--- src/rtl/trace_pkg.sv ---
// Shared debug trace definitions.
// Trigger state encoding and match-mode constants.
package trace_pkg;

  typedef enum logic [2:0] {
    IDLE    = 3'd0,
    PREFILL = 3'd1,
    ARMED   = 3'd2,
    DELAY   = 3'd3,
    FIRED   = 3'd4
  } trig_state_t;

  localparam logic [1:0] TRIG_LEVEL  = 2'd0;
  localparam logic [1:0] TRIG_RISE   = 2'd1;
  localparam logic [1:0] TRIG_CHANGE = 2'd2;

endpackage

--- src/rtl/trace_match.sv ---
// Masked pattern compare and change detect.
// Emits the per-mode qualifying event.
module trace_match
  import trace_pkg::*;
#(
  parameter int WIDTH = 64
) (
  input  logic [WIDTH-1:0] sample,
  input  logic [WIDTH-1:0] prev_sample,
  input  logic [WIDTH-1:0] value,
  input  logic [WIDTH-1:0] mask,
  input  logic [1:0]       mode,
  input  logic             prev_m,
  input  logic             prev_valid,
  output logic             m,
  output logic             evt
);

  logic chg;

  assign m   = ((sample ^ value) & mask) == '0;
  assign chg = ((sample ^ prev_sample) & mask) != '0;

  // Reserved mode falls back to level matching.
  always_comb begin
    evt = m;
    unique case (1'b1)
      mode == TRIG_RISE:   evt = m && !prev_m;
      mode == TRIG_CHANGE: evt = prev_valid && chg;
      default:             evt = m;
    endcase
  end

endmodule

--- src/rtl/trace_trigger.sv ---
// Trace trigger qualification stage.
// Drives arm/trigger/sample_out of the capture buffer.
module trace_trigger
  import trace_pkg::*;
#(
  parameter int WIDTH = 64,
  parameter int CNT_W = 16
) (
  input  logic             clk,
  input  logic             rst,
  input  logic             start,
  input  logic             stop,
  input  logic [WIDTH-1:0] cfg_value,
  input  logic [WIDTH-1:0] cfg_mask,
  input  logic [1:0]       cfg_mode,
  input  logic [CNT_W-1:0] cfg_count,
  input  logic [CNT_W-1:0] cfg_delay,
  input  logic [CNT_W-1:0] cfg_prefill,
  input  logic [WIDTH-1:0] sample_in,
  output logic [WIDTH-1:0] sample_out,
  output logic             arm,
  output logic             trigger,
  output logic             busy,
  output logic [2:0]       state_o,
  output logic [CNT_W-1:0] hit_count
);

  trig_state_t state, state_nxt;

  logic [WIDTH-1:0] val_q, mask_q, prev_sample;
  logic [1:0]       mode_q;
  logic [CNT_W-1:0] count_q, delay_q, prefill_q;
  logic [CNT_W-1:0] cnt_q, cnt_nxt, cnt_inc, hit_sat;
  logic             prev_m, prev_valid;
  logic             m, evt, hit_inc;

  trace_match #(.WIDTH(WIDTH)) u_match (
    .sample      (sample_in),
    .prev_sample (prev_sample),
    .value       (val_q),
    .mask        (mask_q),
    .mode        (mode_q),
    .prev_m      (prev_m),
    .prev_valid  (prev_valid),
    .m           (m),
    .evt         (evt)
  );

  assign cnt_inc = cnt_q + CNT_W'(1);
  assign hit_sat = (&hit_count) ? hit_count
                                : hit_count + CNT_W'(1);
  assign state_o = state;

  // State register.
  always_ff @(posedge clk) begin
    if (rst) state <= IDLE;
    else     state <= state_nxt;
  end

  // Next state, shared cycle counter and hit increment.
  always_comb begin
    state_nxt = state;
    cnt_nxt   = cnt_inc;
    hit_inc   = 1'b0;
    unique case (state)
      IDLE: begin
        cnt_nxt = '0;
        if (start)
          state_nxt = (cfg_prefill == '0) ? ARMED : PREFILL;
      end
      PREFILL: begin
        if (cnt_inc == prefill_q) begin
          state_nxt = ARMED;
          cnt_nxt   = '0;
        end
      end
      ARMED: begin
        cnt_nxt = '0;
        if (evt) begin
          hit_inc = 1'b1;
          if (hit_sat == count_q)
            state_nxt = (delay_q == '0) ? FIRED : DELAY;
        end
      end
      DELAY: begin
        if (cnt_inc == delay_q) begin
          state_nxt = FIRED;
          cnt_nxt   = '0;
        end
      end
      FIRED:   cnt_nxt = '0;
      default: state_nxt = IDLE;
    endcase
    // Stop wins over start and over a same-cycle fire.
    if (stop) begin
      state_nxt = IDLE;
      cnt_nxt   = '0;
      hit_inc   = 1'b0;
    end
  end

  // Registered outputs, config latch and previous-sample tracking.
  always_ff @(posedge clk) begin
    if (rst) begin
      cnt_q       <= '0;
      sample_out  <= '0;
      arm         <= 1'b0;
      trigger     <= 1'b0;
      busy        <= 1'b0;
      hit_count   <= '0;
      val_q       <= '0;
      mask_q      <= '0;
      mode_q      <= TRIG_LEVEL;
      count_q     <= CNT_W'(1);
      delay_q     <= '0;
      prefill_q   <= '0;
      prev_sample <= '0;
      prev_m      <= 1'b1;
      prev_valid  <= 1'b0;
    end else begin
      cnt_q      <= cnt_nxt;
      sample_out <= sample_in;
      arm        <= state_nxt != IDLE;
      trigger    <= (state_nxt == FIRED) && (state != FIRED);
      busy       <= (state_nxt == PREFILL) ||
                    (state_nxt == ARMED) ||
                    (state_nxt == DELAY);
      if (hit_inc) hit_count <= hit_sat;
      if (state == IDLE) begin
        prev_m     <= 1'b1;
        prev_valid <= 1'b0;
        if (start && !stop) begin
          val_q     <= cfg_value;
          mask_q    <= cfg_mask;
          mode_q    <= cfg_mode;
          count_q   <= (cfg_count == '0) ? CNT_W'(1) : cfg_count;
          delay_q   <= cfg_delay;
          prefill_q <= cfg_prefill;
          hit_count <= '0;
        end
      end else begin
        prev_sample <= sample_in;
        prev_m      <= m;
        prev_valid  <= 1'b1;
      end
    end
  end

endmodule

--- config.mk ---
export PLATFORM = ihp-sg13g2
export DESIGN_NAME = trace_trigger
export DESIGN_NICKNAME = d
export VERILOG_FILES = /design/src/rtl/trace_pkg.sv /design/src/rtl/trace_match.sv /design/src/rtl/trace_trigger.sv
export SDC_FILE = /design/constraint.sdc
export NUM_CORES = 1
export LEC_CHECK = 0
export BUFFER_PORTS_ARGS = -buffer_cell sg13g2_buf_4
export CAP_MARGIN = 30
export CORE_MARGIN = 25
export CORE_UTILIZATION = 40
export CTS_CLUSTER_DIAMETER = 50
export DETAILED_ROUTE_END_ITERATION = 10
export GPL_TIMING_DRIVEN = 1
export PLACE_DENSITY_LB_ADDON = 0.3
export SETUP_SLACK_MARGIN = 0.02
export SLEW_MARGIN = 20
export SYNTH_ARGS = -nofsm -noshare
export SYNTH_HDL_FRONTEND = slang
export SYNTH_SLANG_ARGS = --single-unit
--- constraint.sdc ---
create_clock -name clk -period 2.8 [get_ports clk]
set_input_delay 0.56 -clock clk [delete_from_list [all_inputs] [get_ports clk]]
set_output_delay 0.56 -clock clk [all_outputs]
set_load 0.1 [all_outputs]
==> results.md, run 1 <==
- Status: complete, but fails checks
- Failing checks: max-fanout violations
- TAP cells: 0
- # hold bufs at CTS: 0
- Share of cells above drive strength 1: 17.8%
- Sw frac: 18.1%
- Cts repair resizes: 0
- Metal4 Usage GRT: 0.340%
- Slew Limit Headroom: 78.2%
- Net load switching power: 0.00266 W
- Nets@finish: 2768
- Initial antenna violation count: 0
- Routability cong.: 0.572
- Die H: 326 microns
- Setup crit start kind: flop
- Post-DP HPWL: 70500 microns
- Core area: 0.0750 sq mm
- Reg2Reg Depth: 11
- Fin crit period: 2.52 ns
- Final Instance Area: 0.0420 sq mm
- Max Freq: 398 MHz
- Port Buffers: 331
- Remaining Overflow, GRT: 0
- Period Utilization, post-route: 89.8%
- Vias per std cell: 5.83
- DR vias: 14900
- CTS tree: built
- Worst Tran Pin Value: 0.545 ns
- Post-CTS setup buffers: 0
- Seq/Total Area, Yosys: 55.6%
- Placed cell count: 2443
- Final hold slack: 0.278 ns
- PD cells: 350 mW/mm^2
- Antenna diodes: 0
- Worst VDD drop: 14.1 mV
- Initial drt markers: 999
- RSZ-0062 raised after global routing: no
- Logic pwr share: 7.4%
- Root buffer cell: buf_8
- Synth Instances: 1741
- Number of nets with antenna violations after detailed routing: 0
- Max-slew violations: 0
- Largest net degree at the start of global routing: 17
- Pre-CTS WS: 0.0220 ns
- First-pass GRT wire length: 122000 microns
- Clk Latency, worst-skew pair: 0.41 ns
- Power share of the clock group: 44.6%
- Setup Skew: 0.0134 ns
- Die width: 326 microns
- Seq pwr share: 48.1%
- Min-Delay Path Class: reg2reg
- Metal2 Usage GRT: 25.0%
- Hold Path Depth: 1
- CP Class: reg2reg
- Grt Metal3 use: 16.5%
- I/O pin total: 332
- Setup crit end kind: flop
- Pins over their fanout limit: 1
- CP required: 3.08 ns
- Die area: 0.106 sq mm
- Post-Syn Area: 0.0305 sq mm
- Int Pwr: 0.0120 W
- H-tree depth: 4
- Routed wire per std cell: 33.4 microns
- Setup TNS: 0 ns
- Syn avg cell area: 17.5 sq um
- Final cell count without fillers: 2559
- Drt first pass iters: 5
- FF+latch count, synth: 346
- Vias in the first global route: 15100
- Final setup vio count: 0
- Hold Fails Final Rpt: 0
- Worst path arrival time: 2.79 ns
- CTS Buffer Depth: 3
- Main synth FF type: dfrbpq_1
- Sink Count: 346
- Total detailed-routing wirelength: 85500 microns
- Maxcap violations: 0
- Worst-path clk slew: 0.02 ns
- YS warnings: 1
- Final WS setup: 0.285 ns
- DRC: 0
- Leak pwr: 2370 nW
- CP max FO: 8
- Yosys cell types: 35
- GRT Max-Usage Layer: Metal2
- Core Rows: 72
- Area Growth Syn to Fin: 37.7%
- Placed Area: 0.0378 sq mm
- Most frequent cells in the layout: 346 x dfrbpq_1, 346 x tiehi, 332 x buf_4, 253 x a22oi_1, 211 x inv_1
- Total global-route track usage: 10.3%
- Initial Util: 40.7%
- Setup slack, reg-to-reg: 0.28 ns
- TritonCTS buffer count: 77
## cells in the mapped netlist (all sizes together), types with 15 or more instances
cell	count	area, sq um
a22oi	253	2740
inv	201	1090
o21ai	15	136
nor2b	80	726
a21oi	93	849
xnor2	37	537
nor3	37	343
and2	18	163
xor2	140	2030
and4	16	232
nand3	25	227
nand2	153	1110
buf	125	1140
dfrbpq	346	17000
nor4	35	457
nand4	38	414
a221oi	16	232
nor2	47	341
## stage by stage
step	power (W)	util (%)
2_1_floorplan	0.00766	-
5_1_grt	0.0151	56.0
6_report	0.0147	56.0
3_3_place_gp	0.00816	50.4
4_1_cts	0.0147	56.0
3_5_place_dp	0.00818	50.4
## power by group through the flow
stage,clock network [W],registers [W],logic (W)
after global routing,0.00680,0.00708,0.00117
final,0.00656,0.00706,0.00108
after CTS,0.00658,0.00706,0.00108
after detailed placement,0,0.00711,0.00107
after global placement,0,0.00711,0.00106
after floorplan,0,0.00724,0.000419
## path summary, 6_finish.rpt
kind	to	from
worst max-delay path	arm	hit_count[3]
worst min-delay path	cnt_q[0]	cnt_q[0]
worst max register to register	arm	hit_count[3]
worst min register to register	cnt_q[0]	cnt_q[0]
## kinds of logic after synthesis
kind of cell | Yosys count | synth area share (%)
buffers and inverters | 326 | 7.32
multiplexers | 5 | 0.297
XOR/XNOR | 177 | 8.42
flip-flops | 346 | 55.6
other | 1 | 0.0238
AND/OR/NAND/NOR | 505 | 15.2
AO/OA/AOI/OAI | 381 | 13.2
## layer usage
layer / vias up / wire length (microns) / share of wire [%]
Metal1: 7519 / - / -
Metal2: 6929 / 43500 / 51
Metal3: 460 / 38200 / 45
Metal4: 6 / 3810 / 4.5
Metal5: - / 47 / 0.055
## area by class of cell
class	instances	area (sq um)
repair buffers	482	5930
inverters	201	1090
fillers	3968	33000
flip-flops and latches	346	17000
tie cells	346	2510
clock buffers	95	4050
multi-input cells	1068	11300
clock inverters	21	149
## sequential cells by signal (all words and copies together), names as in the netlist, 2 cells and up
register and count:
count_q 16, sample_out 64, cnt_q 16, val_q 64
mode_q 2, state_o 3, prev_sample 64, hit_count 16
mask_q 64, prefill_q 16, delay_q 16
## critical path, stage by stage (launching register included)
cell      delay, ns
dfrbpq_1       0.25
nand4_1        0.50
buf_1          0.22
nor4_2         0.32
buf_1          0.21
nor3_1         0.06
mux2_1         0.12
nor4_1         0.20
or4_1          0.17
nor3_2         0.04
a221oi_1       0.17
nand3b_1       0.12
Note: power is estimated with default switching activity, not from simulation.
==> run 2: changes to the inputs <==
Clock period 2.8 ns to 2.75 ns, I/O delays scaled along.
==> results.md, run 2 (synthesized netlist as in run 1, its figures left out) <==
- Remaining Overflow, GRT: 0
- Hold Path Origin: cnt_q[0]
- Setup slack, reg-to-reg: 0.31 ns
- Hold Path Sink: cnt_q[0]
- Cts repair resizes: 0
- DR vias: 15000
- Antenna diodes: 0
- Worst-path clk slew: 0.02 ns
- Seq pwr share: 48.3%
- Post-DP HPWL: 71300 microns
- CTS tree: built
- TritonCTS buffer count: 75
- Pre-CTS WS: -0.0431 ns
- Placed Area: 0.0379 sq mm
- Hold Fails Final Rpt: 0
- Worst VDD drop: 12.0 mV
- Port Buffers: 331
- Sink Count: 346
- Net load switching power: 0.00271 W
- Worst Tran Pin Value: 0.773 ns
- First-pass GRT wire length: 123000 microns
- Initial drt markers: 1033
- I/O pin total: 332
- Worst path arrival time: 2.69 ns
- Min-Delay Path Class: reg2reg
- Logic pwr share: 7.5%
- Initial antenna violation count: 0
- CP Class: in2reg
- Routability cong.: 0.573
- Number of nets with antenna violations after detailed routing: 0
- Fin crit period: 2.45 ns
- Reg-to-Reg End: trigger
- Die area: 0.106 sq mm
- # hold bufs at CTS: 0
- Slowest stage delay, CP: 0.45 ns
- Core area: 0.0750 sq mm
- Total detailed-routing wirelength: 86100 microns
- H-tree depth: 4
- Final setup vio count: 0
- Area Growth Syn to Fin: 38.1%
- Hold Path Depth: 1
- Nets@finish: 2780
- RSZ-0062 raised after global routing: no
- Share of cells above drive strength 1: 18.0%
- Worst reg2reg startpoint: hit_count[7]
- Metal4 WL: 3880 microns
- Maxcap violations: 0
- Initial Util: 40.7%
- Pins over their fanout limit: 1
- Die width: 326 microns
- Final WS setup: 0.302 ns
- Slew Limit Headroom: 69.2%
- Vias per std cell: 5.84
- Setup crit end kind: flop
- Critical Path, Cell by Cell: buf_4 -> xor2_1 -> a22oi_1 -> nand4_1 -> nor4_1 -> and2_1 -> a221oi_1 -> nor3_1 -> buf_4 -> a21oi_1 -> nor3_1
- Leak pwr: 2370 nW
- Metal3 WL: 38500 microns
- Period Utilization, post-route: 89.0%
- Routed wire per std cell: 33.5 microns
- Drt first pass iters: 5
- Crit-path slowest cell: nor3_1
- PD cells: 353 mW/mm^2
- Max-slew violations: 0
- Max Freq: 408 MHz
- CTS Buffer Depth: 3
- Total global-route track usage: 10.4%
- Clk Latency, worst-skew pair: 0.40 ns
- Vias in the first global route: 15300
- Largest net degree at the start of global routing: 17
- Most frequent cells in the layout: 346 x dfrbpq_1, 346 x tiehi, 335 x buf_4, 253 x a22oi_1, 210 x inv_1
- Die H: 326 microns
- Setup Skew: 0.00886 ns
- CP required: 2.99 ns
- TAP cells: 0
- Core Rows: 72
- Power share of the clock group: 44.2%
- Status: complete, but fails checks
- WL Metal2: 43700 microns
- Final Instance Area: 0.0421 sq mm
- Root buffer cell: buf_8
- Sw frac: 18.2%
- DRC: 0
- Setup crit start kind: input port
- Int Pwr: 0.0122 W
- CP max FO: 8
- Reg2Reg Depth: 9
- Failing checks: max-fanout violations
## run 2: cell count changes in the layout (fill, tap and decap cells not counted)
cell    change
inv_4       +5
buf_8       -5
buf_2       +3
buf_1       +7
buf_4       +3
inv_2       +2
inv_1       -1
buf_16      +1
## run 2: final cells by class
cell class,instances,area [sq um]
fillers,3927,32900
flip-flops and latches,346,17000
multi-input cells,1068,11300
repair buffers,496,6080
clock buffers,90,3950
tie cells,346,2510
inverters,201,1090
clock inverters,27,212
## run 2: worst max path at each step
stage / slack, ns / endpoint / start
final: 0.30 / hit_count[11] / sample_in[8]
after detailed placement: -0.04 / hit_count[11] / sample_in[13]
after global placement: 0.04 / hit_count[9] / sample_in[8]
after CTS: 0.16 / trigger / hit_count[2]
after global routing: 0.11 / cnt_q[11] / cnt_q[6]
after floorplan: 0.51 / trigger / hit_count[1]
## run 2: power groups by stage
stage | clock network (W) | registers (W) | logic (W)
after CTS | 0.00661 | 0.00719 | 0.00110
after global routing | 0.00683 | 0.00721 | 0.00120
after detailed placement | 0 | 0.00724 | 0.00110
after global placement | 0 | 0.00724 | 0.00108
final | 0.00658 | 0.00719 | 0.00111
after floorplan | 0 | 0.00737 | 0.000426
## run 2: worst max-delay path, delay by kind of cell
family	cells	cell delay [ns]
buffers and inverters	2	0.32
AO/OA/AOI/OAI	3	0.51
AND/OR/NAND/NOR	5	1.20
XOR/XNOR	1	0.11
## run 2: stage by stage
step	hold slack, ns	total power [W]	TNS, ns	cells	utilization, %
2_1_floorplan	0.281	0.00780	0	2086	-
3_3_place_gp	0.268	0.00832	0	2450	50.5
3_5_place_dp	0.275	0.00834	-0.103	2451	50.6
4_1_cts	0.273	0.0149	0	2568	56.1
5_1_grt	0.266	0.0152	0	2574	56.2
6_report	0.278	0.0149	0	2574	56.2
## run 2: repair_timing
item | in CTS | in global routing
setup endpoints to repair | 0 | 2
endpoints found under the hold margin | 0 | 0
setup buffers | 0 | 6
## run 2: routing by layer
layer   vias up  share of wire, %  GRT usage [%]
Metal2     6987                51           25.1
Metal5        -             0.038              0
Metal4       11               4.5          0.562
Metal3      481                45           16.7
Metal1     7544                 -              -
